[config.mk]
export PLATFORM = asap7
export DESIGN_NAME = fetch_unit
export DESIGN_NICKNAME = d
export VERILOG_FILES = /design/src/rtl/cpu_pkg.sv /design/src/rtl/program_counter.sv /design/src/rtl/fetch_unit.sv
export SDC_FILE = /design/constraint.sdc
export NUM_CORES = 1
export LEC_CHECK = 0
export BUFFER_PORTS_ARGS = -buffer_cell BUFx2_ASAP7_75t_R
export CORE_MARGIN = 1
export CORE_UTILIZATION = 45
export CORNER = TC
export DETAILED_ROUTE_END_ITERATION = 6
export PLACE_DENSITY = 0.73
export SKIP_LAST_GASP = 1
export SYNTH_ARGS = -nofsm -noshare
export SYNTH_HDL_FRONTEND = slang
export SYNTH_HIERARCHICAL = 1
export SYNTH_MINIMUM_KEEP_SIZE = 0
export SYNTH_SLANG_ARGS = --single-unit
export TNS_END_PERCENT = 100
[constraint.sdc]
# times in ps, capacitances in fF
create_clock -name clk -period 445 [get_ports clk]
set_input_delay 111.25 -clock clk [delete_from_list [all_inputs] [get_ports clk]]
set_output_delay 111.25 -clock clk [all_outputs]
set_load 1 [all_outputs]
[src/rtl/cpu_pkg.sv]
// Shared definitions for the 4-bit CPU: default widths, instruction field
// positions, the halt opcode and the fetch-stage state encodings.
// control_unit imports this package for the opcode constants.
package cpu_pkg;

    localparam int PC_W_DEF    = 4;
    localparam int INSTR_W_DEF = 8;

    // Instruction field positions: opcode in the upper nibble, immediate below.
    localparam int OPC_MSB = 7;
    localparam int OPC_LSB = 4;
    localparam int IMM_MSB = 3;
    localparam int IMM_LSB = 0;

    localparam logic [3:0] OP_HALT = 4'b1111;

    typedef enum logic [1:0] {
        ST_RST   = 2'd0,
        ST_FETCH = 2'd1,
        ST_ISSUE = 2'd2,
        ST_HALT  = 2'd3
    } fetch_state_t;

endpackage

[src/rtl/program_counter.sv]
// Program counter for the fetch stage. On an advance it either loads the
// zero-extended branch target or steps by one, wrapping modulo 2^PC_W.
module program_counter
    import cpu_pkg::*;
#(
    parameter int PC_W = PC_W_DEF
) (
    input  logic            clk,
    input  logic            rst_n,
    input  logic            i_adv,
    input  logic            i_jmp_sel,
    input  logic [3:0]      i_target,
    output logic [PC_W-1:0] o_pc
);

    logic [PC_W-1:0] r_pc;
    logic [PC_W-1:0] w_target;
    logic [PC_W-1:0] w_pc_next;

    // Resize the 4-bit immediate to the PC width (zero-extend or truncate).
    assign w_target = PC_W'(i_target);

    // Select the next PC: hold, branch target, or sequential step with wrap.
    always_comb begin
        w_pc_next = r_pc;
        if (i_adv) begin
            if (i_jmp_sel) begin
                w_pc_next = w_target;
            end else begin
                w_pc_next = r_pc + PC_W'(1);
            end
        end
    end

    // PC register, cleared asynchronously so fetch restarts at address 0.
    always_ff @(posedge clk or negedge rst_n) begin
        if (!rst_n) begin
            r_pc <= '0;
        end else begin
            r_pc <= w_pc_next;
        end
    end

    assign o_pc = r_pc;

endmodule

[src/rtl/fetch_unit.sv]
// Instruction fetch stage: fetch FSM, instruction register and the program
// counter instance. Requests the word at pc, latches it on imem_valid, then
// presents opcode/imm until it retires (stall low), picking the next PC from
// jmp_sel. Optional halt support is built when FETCH_HALT_EN is defined:
// opcode 4'b1111 retiring parks the stage in HALT until reset.
module fetch_unit
    import cpu_pkg::*;
#(
    parameter int PC_W    = PC_W_DEF,
    parameter int INSTR_W = INSTR_W_DEF
) (
    input  logic               clk,
    input  logic               rst_n,
    output logic [PC_W-1:0]    imem_addr,
    output logic               imem_req,
    input  logic [INSTR_W-1:0] imem_rdata,
    input  logic               imem_valid,
    input  logic               jmp_sel,
    input  logic               stall,
    output logic [3:0]         opcode,
    output logic [3:0]         imm,
    output logic               instr_valid,
    output logic [PC_W-1:0]    pc
);

    fetch_state_t       r_state;
    fetch_state_t       w_state_next;
    logic [INSTR_W-1:0] r_instr;
    logic               w_load_ir;
    logic               w_adv;
    logic [PC_W-1:0]    w_pc;

    program_counter #(
        .PC_W (PC_W)
    ) u_pc (
        .clk       (clk),
        .rst_n     (rst_n),
        .i_adv     (w_adv),
        .i_jmp_sel (jmp_sel),
        .i_target  (r_instr[IMM_MSB:IMM_LSB]),
        .o_pc      (w_pc)
    );

    // State register; reset drops straight into RST so req/valid fall at once.
    always_ff @(posedge clk or negedge rst_n) begin
        if (!rst_n) begin
            r_state <= ST_RST;
        end else begin
            r_state <= w_state_next;
        end
    end

    // Next-state logic plus the IR load and PC advance strobes.
    always_comb begin
        w_state_next = r_state;
        w_load_ir    = 1'b0;
        w_adv        = 1'b0;
        case (r_state)
            ST_RST: begin
                w_state_next = ST_FETCH;
            end
            ST_FETCH: begin
                // stall is deliberately ignored here; only memory gates fetch.
                if (imem_valid) begin
                    w_load_ir    = 1'b1;
                    w_state_next = ST_ISSUE;
                end
            end
            ST_ISSUE: begin
                if (!stall) begin
`ifdef FETCH_HALT_EN
                    if (r_instr[OPC_MSB:OPC_LSB] == OP_HALT) begin
                        // Halt retires without moving the PC.
                        w_state_next = ST_HALT;
                    end else begin
                        w_adv        = 1'b1;
                        w_state_next = ST_FETCH;
                    end
`else
                    w_adv        = 1'b1;
                    w_state_next = ST_FETCH;
`endif
                end
            end
`ifdef FETCH_HALT_EN
            ST_HALT: begin
                w_state_next = ST_HALT;
            end
`endif
            default: begin
                w_state_next = ST_RST;
            end
        endcase
    end

    // Instruction register; keeps its last value outside ISSUE.
    always_ff @(posedge clk or negedge rst_n) begin
        if (!rst_n) begin
            r_instr <= '0;
        end else if (w_load_ir) begin
            r_instr <= imem_rdata;
        end
    end

    // Handshake and status outputs decoded straight from the state register.
    always_comb begin
        imem_req    = (r_state == ST_FETCH);
        instr_valid = (r_state == ST_ISSUE);
    end

    assign imem_addr = w_pc;
    assign pc        = w_pc;
    assign opcode    = r_instr[OPC_MSB:OPC_LSB];
    assign imm       = r_instr[IMM_MSB:IMM_LSB];

endmodule
[asap7_excerpts/config.mk]
# Excerpt of asap7/config.mk
# A value set with ?= is a default, which the design's own settings replace.
export DONT_USE_CELLS          = *x1p*_ASAP7* *xp*_ASAP7*
export DONT_USE_CELLS          += SDF* ICG*
export MIN_ROUTING_LAYER       ?= M2
export MIN_CLK_ROUTING_LAYER   ?= M4
export MAX_ROUTING_LAYER       ?= M7
[asap7_excerpts/tech.lef]
# Excerpt of asap7/lef/asap7_tech_1x_201209.lef
LAYER M2
  TYPE ROUTING ;
  DIRECTION HORIZONTAL ;
  WIDTH 0.018 ;
  PITCH 0.045 0.036 ;
END M2
LAYER M3
  TYPE ROUTING ;
  DIRECTION VERTICAL ;
  PITCH 0.036 ;
  WIDTH 0.018 ;
END M3
LAYER M4
  TYPE ROUTING ;
  DIRECTION HORIZONTAL ;
  PITCH 0.048 ;
  WIDTH 0.024 ;
END M4
LAYER M5
  TYPE ROUTING ;
  DIRECTION VERTICAL ;
  PITCH 0.048 ;
  WIDTH 0.024 ;
END M5
LAYER M6
  TYPE ROUTING ;
  DIRECTION HORIZONTAL ;
  PITCH 0.064 ;
  WIDTH 0.032 ;
END M6
LAYER M7
  TYPE ROUTING ;
  DIRECTION VERTICAL ;
  PITCH 0.064 ;
  WIDTH 0.032 ;
  TYPE ROUTING ;
  DIRECTION VERTICAL ;
END M7
# Excerpt of asap7/lef/asap7sc7p5t_28_R_1x_220121a.lef
SITE asap7sc7p5t
  CLASS CORE ;
  SIZE 0.054 BY 0.270 ;
END asap7sc7p5t
[asap7_excerpts/setRC.tcl]
# Excerpt of asap7/setRC.tcl
# kohm/um and fF/um, for estimates until the routed wires are extracted.
set_layer_rc -layer M2 -resistance 4.62311E-02 -capacitance 1.84542E-01
set_layer_rc -layer M3 -resistance 3.63251E-02 -capacitance 1.53955E-01
set_layer_rc -layer M4 -resistance 2.03083E-02 -capacitance 1.89434E-01
set_layer_rc -layer M5 -resistance 1.93005E-02 -capacitance 1.71593E-01
set_layer_rc -layer M6 -resistance 1.18619E-02 -capacitance 1.76146E-01
set_layer_rc -layer M7 -resistance 1.25311E-02 -capacitance 1.47030E-01
set_wire_rc -signal -resistance 3.23151E-02 -capacitance 1.73323E-01
set_wire_rc -clock -resistance 5.13971E-02 -capacitance 1.44549E-01
[asap7_excerpts/cells.lib]
/* Excerpt of the cell library that the flow read, with its values unchanged. It holds, for a
   selection of cell families, the type with the most total area after synthesis. Some cells of the
   worst setup path after synthesis are included. Some of that path's arcs have their delay table,
   in full. The other tables are samples, cut to their first index points. Units and nominal
   conditions, the same in each file, are given once. Other cells, attributes and tables are
   omitted. */
/* asap7/lib/NLDM/asap7sc7p5t_AO_RVT_TT_nldm_211120.lib.gz */
library (asap7sc7p5t_AO_RVT_TT_nldm_211120) {
  delay_model : table_lookup;
  capacitive_load_unit (1,ff);
  leakage_power_unit : "1pW";
  time_unit : "1ps";
  voltage_unit : "1V";
  input_threshold_pct_fall : 50;
  input_threshold_pct_rise : 50;
  nom_temperature : 25;
  nom_voltage : 0.7;
  output_threshold_pct_fall : 50;
  output_threshold_pct_rise : 50;
  slew_lower_threshold_pct_fall : 10;
  slew_lower_threshold_pct_rise : 10;
  slew_upper_threshold_pct_fall : 90;
  slew_upper_threshold_pct_rise : 90;
  operating_conditions (PVT_0P7V_25C) {
    process : 1;
    temperature : 25;
    voltage : 0.7;
  }
  cell (AO21x2_ASAP7_75t_R) {
    area : 0.10206;
    leakage_power () {
      value : 173.034;
    }
    pin (Y) {
      direction : output;
      function : "(A1 * A2) + (B)";
      max_capacitance : 92.16;
    }
    pin (A1) {
      direction : input;
      capacitance : 0.556339;
    }
    pin (A2) {
      direction : input;
      capacitance : 0.5718;
    }
    pin (B) {
      direction : input;
      capacitance : 0.572446;
    }
  }
}
/* asap7/lib/NLDM/asap7sc7p5t_INVBUF_RVT_TT_nldm_220122.lib.gz */
library (asap7sc7p5t_INVBUF_RVT_TT_nldm_211120) {
  lu_table_template (delay_template_7x7_x1) {
    variable_1 : input_net_transition;
    variable_2 : total_output_net_capacitance;
  }
  cell (INVx1_ASAP7_75t_R) {
    area : 0.04374;
    pin (Y) {
      direction : output;
      function : "!A";
      max_capacitance : 46.08;
      timing () {
        related_pin : "A";
        timing_sense : negative_unate;
        timing_type : combinational;
        cell_rise (delay_template_7x7_x1) {
          index_1 ("5, 10, 20, 40, 80, 160, 320");
          index_2 ("0.72, 1.44, 2.88, 5.76, 11.52, 23.04, 46.08");
          values ( \
            "6.90715, 9.84125, 15.5755, 26.9756, 49.6911, 95.0852, 185.841", \
            "8.69936, 11.6159, 17.3129, 28.738, 51.4415, 96.774, 187.526", \
            "11.5932, 15.2686, 21.1646, 32.4575, 55.0418, 100.506, 191.151", \
            "15.6899, 20.6986, 28.2361, 39.9619, 62.513, 107.798, 198.791", \
            "21.0838, 28.1233, 38.7407, 54.3196, 77.9532, 123.03, 213.516", \
            "28.5652, 38.3047, 53.061, 74.7708, 106.1, 154.007, 243.749", \
            "38.8422, 52.0426, 72.259, 102.852, 146.785, 210.057, 305.864" \
          );
        }
      }
    }
    pin (A) {
      direction : input;
      capacitance : 0.619928;
    }
  }
}
/* asap7/lib/NLDM/asap7sc7p5t_SEQ_RVT_TT_nldm_220123.lib */
library (asap7sc7p5t_SEQ_RVT_TT_nldm_220123) {
  power_lut_template (passive_power_template_7x1) {
    variable_1 : input_transition_time;
  }
  cell (DFFASRHQNx1_ASAP7_75t_R) {
    area : 0.37908;
    leakage_power () {
      value : 288.555;
    }
    pin (QN) {
      direction : output;
      function : "IQN";
      max_capacitance : 46.08;
    }
    pin (CLK) {
      direction : input;
      capacitance : 0.462899;
      internal_power () {
        when : "(!D * !RESETN * !SETN * !QN)";
        rise_power (passive_power_template_7x1) {
          index_1 ("5, 10, 20");
          values ( \
            "0.267014, 0.264108, 0.259228" \
          );
        }
      }
    }
    pin (D) {
      direction : input;
      capacitance : 0.561679;
    }
    pin (RESETN) {
      direction : input;
      capacitance : 0.73979;
    }
    pin (SETN) {
      direction : input;
      capacitance : 1.07945;
    }
    ff (IQN,IQNN) {
      clear : "!SETN";
      clocked_on : "CLK";
      next_state : "!D";
      preset : "!RESETN";
    }
  }
}
/* asap7/lib/NLDM/asap7sc7p5t_SIMPLE_RVT_TT_nldm_211120.lib.gz */
library (asap7sc7p5t_SIMPLE_RVT_TT_nldm_211120) {
  lu_table_template (delay_template_7x7_x1) {
    variable_1 : input_net_transition;
    variable_2 : total_output_net_capacitance;
  }
  power_lut_template (power_template_7x7_x1) {
    variable_1 : input_transition_time;
    variable_2 : total_output_net_capacitance;
  }
  cell (AND3x1_ASAP7_75t_R) {
    area : 0.08748;
    pin (Y) {
      direction : output;
      function : "(A * B * C)";
      max_capacitance : 46.08;
      timing () {
        related_pin : "C";
        timing_sense : positive_unate;
        timing_type : combinational;
        cell_rise (delay_template_7x7_x1) {
          index_1 ("5, 10, 20, 40, 80, 160, 320");
          index_2 ("0.72, 1.44, 2.88, 5.76, 11.52, 23.04, 46.08");
          values ( \
            "23.3016, 27.0503, 33.5195, 45.324, 68.1895, 113.614, 204.341", \
            "24.2844, 28.0267, 34.4878, 46.3021, 69.1707, 114.61, 205.326", \
            "26.0358, 29.7683, 36.2138, 48.0218, 70.8849, 116.319, 207.043", \
            "28.9377, 32.7618, 39.3041, 51.1692, 74.0579, 119.489, 210.214", \
            "33.3822, 37.2865, 43.9505, 56.0574, 79.0223, 124.483, 215.224", \
            "39.6781, 43.7865, 50.6245, 62.7533, 85.8418, 131.498, 222.377", \
            "48.1156, 52.6303, 59.9047, 72.4038, 95.6326, 141.312, 232.267" \
          );
        }
      }
    }
    pin (A) {
      direction : input;
      capacitance : 0.589755;
    }
    pin (B) {
      direction : input;
      capacitance : 0.553015;
    }
    pin (C) {
      direction : input;
      capacitance : 0.55229;
    }
  }
  cell (AND4x2_ASAP7_75t_R) {
    area : 0.11664;
    leakage_power () {
      value : 141.391;
    }
    pin (Y) {
      direction : output;
      function : "(A * B * C * D)";
      max_capacitance : 92.16;
      internal_power () {
        related_pin : "D";
        rise_power (power_template_7x7_x1) {
          index_1 ("5, 10, 20");
          index_2 ("1.44, 2.88");
          values ( \
            "0.167477, 0.171733", \
            "0.165327, 0.168384", \
            "0.160702, 0.164103" \
          );
        }
      }
    }
    pin (A) {
      direction : input;
      capacitance : 0.594102;
    }
    pin (B) {
      direction : input;
      capacitance : 0.551155;
    }
    pin (C) {
      direction : input;
      capacitance : 0.548683;
    }
    pin (D) {
      direction : input;
      capacitance : 0.565816;
    }
  }
  cell (OR3x1_ASAP7_75t_R) {
    area : 0.08748;
    pin (Y) {
      direction : output;
      function : "(A) + (B) + (C)";
      max_capacitance : 46.08;
      timing () {
        related_pin : "C";
        timing_sense : positive_unate;
        timing_type : combinational;
        cell_fall (delay_template_7x7_x1) {
          index_1 ("5, 10, 20, 40, 80, 160, 320");
          index_2 ("0.72, 1.44, 2.88, 5.76, 11.52, 23.04, 46.08");
          values ( \
            "27.9606, 31.5357, 37.4773, 47.77, 66.8839, 104.335, 178.991", \
            "29.074, 32.6708, 38.621, 48.8835, 68.0187, 105.477, 180.134", \
            "31.1625, 34.7543, 40.6799, 50.9759, 70.111, 107.56, 182.219", \
            "34.8504, 38.4776, 44.4442, 54.7112, 73.8859, 111.315, 185.969", \
            "40.131, 43.9123, 50.0861, 60.5315, 79.814, 117.305, 191.944", \
            "47.9471, 51.9898, 58.5046, 69.3361, 88.8213, 126.511, 201.259", \
            "60.1479, 64.6324, 71.6151, 82.9485, 102.859, 140.383, 215.225" \
          );
        }
      }
    }
    pin (A) {
      direction : input;
      capacitance : 0.591509;
    }
    pin (B) {
      direction : input;
      capacitance : 0.553062;
    }
    pin (C) {
      direction : input;
      capacitance : 0.553348;
    }
  }
}
==> Word level (Yosys, flattened, before mapping) <==
Cells that the tools add are included.
{ "totals": {"register_bits": 14, "in_bits": 13, "out_inout_bits": 18} }
{ "op_classes": {"add_sub_neg": 1, "n_eq_ne": 4, "muxes": 8, "reduce_logical": 2} }
{ "ops": {"columns": ["cell", "count"], "rows": [
  ["2-bit one-hot mux with 3 select lines", 1],
  ["4-bit by 1-bit adder with 4-bit output, second input constant", 1],
  ["1-bit 2-to-1 mux", 4],
  ["2-bit 2-to-1 mux", 2],
  ["4-bit 2-to-1 mux", 1],
  ["2-bit by 1-bit == test with 1-bit output, second input constant", 1],
  ["2-bit == test, second input constant", 1],
  ["2-bit zero test", 1],
  ["2-bit by 1-bit inequality test with 1-bit output, second input constant", 1],
  ["2-bit inequality test, second input constant", 1],
  ["2-bit AND reduction", 1]
]} }

==> Depth between registers and ports, before layout <==
{ "logic_depth": {"ltp_word": 3, "ltp_mapped": 5, "depth_no_buf": 5} }

==> Cells and area by module <==
The synthesis kept the hierarchy.
{ "modules_own_cells": {"columns": ["module", "n_inst", "cells_per_inst", "area_each_um2"], "rows": [
  ["fetch_unit", 1, 54, 7.509],
  ["program_counter", 1, 32, 4.082]
]} }

==> Least setup slack after synthesis <==
OpenSTA, ideal clock, no wires.
{ "synth_path": {"path_kind": "input-to-reg", "startpoint": "input port stall", "endpoint": "register u_pc.r_pc[0], in the netlist u_pc/o_pc[0]", "setup_ps": 8.5, "arrival_ps": 247.4, "setup_slack_ps": 189.1, "stages": 5, "path_buffers": 0, "path_cell_list": "INVx1 AND3x1 INVx1 OR3x1 OA211x2"} }
{ "synth_between": {"elab_chain_cells": 2} }
{ "synth_lines": {"columns": ["element", "line", "rtl"], "rows": [
  ["start, declared", "fetch_unit.sv:19", "input logic stall,"],
  ["1-bit 2-to-1 mux", "fetch_unit.sv:70", "if (!stall) begin"],
  ["1-bit 2-to-1 mux", "fetch_unit.sv:58", "case (r_state)"],
  ["via w_adv", "fetch_unit.sv:30", "logic w_adv;"],
  ["end signal, assigned", "program_counter.sv:40", "r_pc <= w_pc_next;"],
  ["end, declared", "program_counter.sv:16", "logic [PC_W-1:0] r_pc;"]
]} }
The timed path passes the listed nets, and every way through them passes these cells.
A chain may end at the register's enable or synchronous reset.

==> Final worst setup path <==
{ "layout_path": {"startpoint": "register r_state[1]", "endpoint": "output port instr_valid"} }
{ "layout_between": {"elab_chain_cells": 1} }
{ "layout_lines": {"columns": ["element", "line", "rtl"], "rows": [
  ["start, declared", "fetch_unit.sv:26", "fetch_state_t r_state;"],
  ["start signal, assigned", "fetch_unit.sv:49", "r_state <= w_state_next;"],
  ["2-bit == test", "fetch_unit.sv:108", "instr_valid = (r_state == ST_ISSUE);"],
  ["end, declared", "fetch_unit.sv:22", "output logic instr_valid,"]
]} }
Every way passes these cells.

==> Cells and area after synthesis, for the excerpt's cell types <==
{ "synth_cell_usage": {"columns": ["cell", "count", "area_um2"], "rows": [
  ["DFFASRHQNx1", 14, 5.307],
  ["AND4x2", 8, 0.933],
  ["AO21x2", 8, 0.816],
  ["INVx1", 17, 0.744],
  ["OR3x1", 5, 0.437],
  ["AND3x1", 1, 0.087],
  ["types not in the excerpt (18)", 33, 3.266],
  ["total", 86, 11.591]
]} }

==> Slew, load and delay along the worst setup path after synthesis <==
OpenSTA, ideal clock, no wires.
{ "synth_path_start": {"path_kind": "input-to-reg", "input_arrival_ps": 111.2} }
{ "synth_path_arcs": {"columns": ["cell", "arc", "edge_in_out", "input_transition_ps", "fanout", "load_cap_fF", "cell_delay_ps"], "rows": [
  ["INVx1", "A -> Y", "fall -> rise", 0.0, 3, 1.68, 9.0],
  ["AND3x1", "C -> Y", "rise -> rise", 16.5, 6, 3.66, 38.8],
  ["INVx1", "A -> Y", "rise -> fall", 37.8, 4, 2.74, 23.3],
  ["OR3x1", "C -> Y", "fall -> fall", 26.5, 1, 0.39, 30.7],
  ["OA211x2", "B -> Y", "fall -> fall", 9.9, 1, 0.56, 34.3]
]} }
{ "synth_capture": {"arrival_ps": 247.4, "required_time_ps": 436.5, "setup_slack_ps": 189.1} }

==> flow_metrics.py <==
metrics = {
    "run_status": {
        "status": "complete, no violations",
    },
    "logic_synthesis": {
        "synth_top_area_cell": "DFFASRHQNx1",
        "synth_cell_type_count": 24,
        "syn_area_um2": 11.6,
        "syn_inst": 86,
        "ys_seq_area_share_pct": 45.8,
        "yosys-top-cells-area": "DFFASRHQNx1 46%, AND4x2 8.1%, AO21x2 7.0%",
        "yosysWarnings": 33,
        "synth_top_cell_area_share_pct": 45.8,
        "ys_ff_latch": 14,
        "synth.avg_cell_area_um2": 0.135,
    },
    "clock_tree": {
        "ctsRootBufferMaster": "BUFx2",
        "max-clock-path-buffers": 2,
        "worstSkewPairLatency_ps": 42,
        "clock_sinks": 14,
        "clk_pin_slew_ps": 26,
        "cts_hold_buffers": 0,
        "htree_num_levels": 1,
        "cts_setup_buffers": 0,
        "cts_made_buffers": 3,
        "cts_tree": "done",
        "cts.repair.resized": 0,
    },
    "setup_path": {
        "required_ps": 334,
        "slowest_delay_ps": 97,
        "arrival_ps": 216,
        "r2r-start": "r_state[1]",
        "crit_path_cell_trace": "INVx1 -> AND2x2 -> BUFx2",
        "cp-end-kind": "primary output",
        "rrSetupSlack_ps": 170,
        "critPathLaunchType": "flip-flop",
        "crit_start": "r_state[1]",
        "crit_fanout": 13,
        "path_class": "flip-flop to primary output",
        "slowest_stage": "DFFASRHQNx1",
    },
    "timing": {
        "whs_ps": 61.0,
        "rsz0062_at_grt": "false",
        "min_period_ps": 327,
        "worstMarginPinSlew_ps": 92.3,
        "fin_worst_skew_ps": 2.80,
        "fin_setup_tns_ps": 0,
        "timing.final.crit_share_pct": 73.6,
        "max_freq_mhz": 3050,
        "maxSlewViolCount": 0,
        "finalSetupViolCount": 0,
        "hold_violations": 0,
        "slew_headroom_pct": 71.2,
    },
    "placed_design": {
        "placed_cells": 155,
        "dpl.hpwl_um": 179,
        "numPortBuffers": 30,
        "routabilityCongestion": 0.496,
        "place_area_um2": 14.5,
    },
    "route": {
        "vias": 860,
        "firstDrtPassIters": 2,
        "ant_nets": 0,
        "dr.first_iter.drc_count": 34,
        "viasPerCell": 5.41,
        "drc": 0,
        "totalWireLength_um": 219,
        "avgRoutedWirePerCell_um": 1.38,
    },
    "die": {
        "core_um2": 24.4,
        "num_rows": 18,
        "start_util_pct": 47.5,
        "ios": 31,
        "die_x_um": 7.08,
        "die_area_um2": 50.1,
        "dieHeight_um": 7.08,
    },
    "grt": {
        "grt_pass1_wl_um": 351,
        "grt_pass1_vias": 859,
        "grt_usage_pct": 5.71,
        "grt_overflow": 0,
        "grt_max_degree": 15,
    },
    "run": {
        "maxCapViolations": 0,
    },
    "hold_path": {
        "hold_class": "flip-flop to flip-flop",
        "min_from": "u_pc/o_pc[2]",
    },
    "power": {
        "ir_drop_uv": 4400,
        "powerDensity_nw_per_um2": 13300,
        "total_power_mw": 0.197,
        "power_leakage_nw": 9.71,
    },
    "finish": {
        "nNetsFinal": 137,
        "drive_gt1_share_pct": 48.8,
        "syn2layout_area_growth_pct": 28.2,
        "fin_area_um2": 14.9,
        "antenna_cells": 0,
        "final_cells": 159,
    },
}
==> per-layer routing <==
metal / share of wire (%) / vias to the layer above / GRT usage, % / wire, µm
M4: 7.3 / 25 / 2.25 / 16
M6: 0 / 0 / 0 / 0
M2: 36 / 447 / 10.9 / 78
M5: 8.2 / 0 / 4.10 / 18
M3: 48 / 51 / 11.0 / 105
M7: 0 / - / 0 / 0
M1: - / 337 / - / -
==> final timing paths <==
check | end | depth (start not counted)
worst max-delay path | instr_valid | 3
worst min-delay path | u_pc/o_pc[2] | 1
worst max register to register | u_pc/o_pc[0] | 5
worst min register to register | u_pc/o_pc[2] | 1
max in group asynchronous | r_instr[3] | 1
min in group asynchronous | r_instr[5] | 1
==> synth_stat cells, drive strengths merged <==
cell type / number
AO21: 10
AND2: 2
OA211: 1
OA21: 3
INV: 18
AND3: 2
NAND2: 3
OR2: 1
BUF: 9
TIEHI: 2
OAI22: 1
OR3: 5
AND4: 8
NAND3: 1
AO22: 2
OR4: 1
NOR2: 2
OA22: 1
DFFASRHQN: 14
==> cell type report <==
cell class | instances | area (µm²)
multi-input cells | 43 | 4.49
tie cells | 14 | 0.612
repair buffers | 30 | 2.19
clock buffers | 4 | 0.394
inverters | 18 | 0.816
fillers | 156 | 9.55
well taps | 36 | 1.05
flip-flops and latches | 14 | 5.31
==> cells by family (layout without fill, tap and decap cells) <==
family	count (synthesis)	in the layout	synth area share, %
AO/OA/AOI/OAI	18	18	17.0
buffers and inverters	27	52	14.7
other	2	14	0.755
AND/OR/NAND/NOR	25	25	21.8
flip-flops	14	14	45.8
==> stage by stage <==
stage / util, % / setup slack (ps)
finish: 60.9 / 118
global route: 60.9 / 108
CTS: 60.9 / 120
detailed placement: 59.3 / 161
global placement: 59.3 / 165
floorplan: - / 189
==> report_power, final <==
group          total [mW]  switching (mW)  internal, mW
Combinational      0.0939          0.0428        0.0512
Clock              0.0264          0.0120        0.0144
Sequential         0.0766          0.0159        0.0607
Total               0.197          0.0706         0.126
==> worst max-delay path: cells and delay by family, from the launching register on <==
| kind | cells | cell delay, ps |
|---|---|---|
| buffers and inverters | 2 | 49 |
| AND/OR/NAND/NOR | 1 | 26 |
| flip-flops | 1 | 97 |
==> cell usage in the layout, fill, tap and decap left out, drive strengths merged <==
cell type  instances
BUF               34
NOR2               2
AO21              10
INV               18
OR3                5
AND4               8
OAI22              1
TIEHI             14
AND3               2
AO22               2
OA211              1
AND2               2
OR2                1
DFFASRHQN         14
NAND2              3
OA21               3
NAND3              1
OR4                1
OA22               1
==> state kept, by name (all words and copies together), names as in the netlist <==
name	cells
r_state	2
r_instr	8
u_pc/o_pc	4
Note: power is estimated with default switching activity, not from simulation.
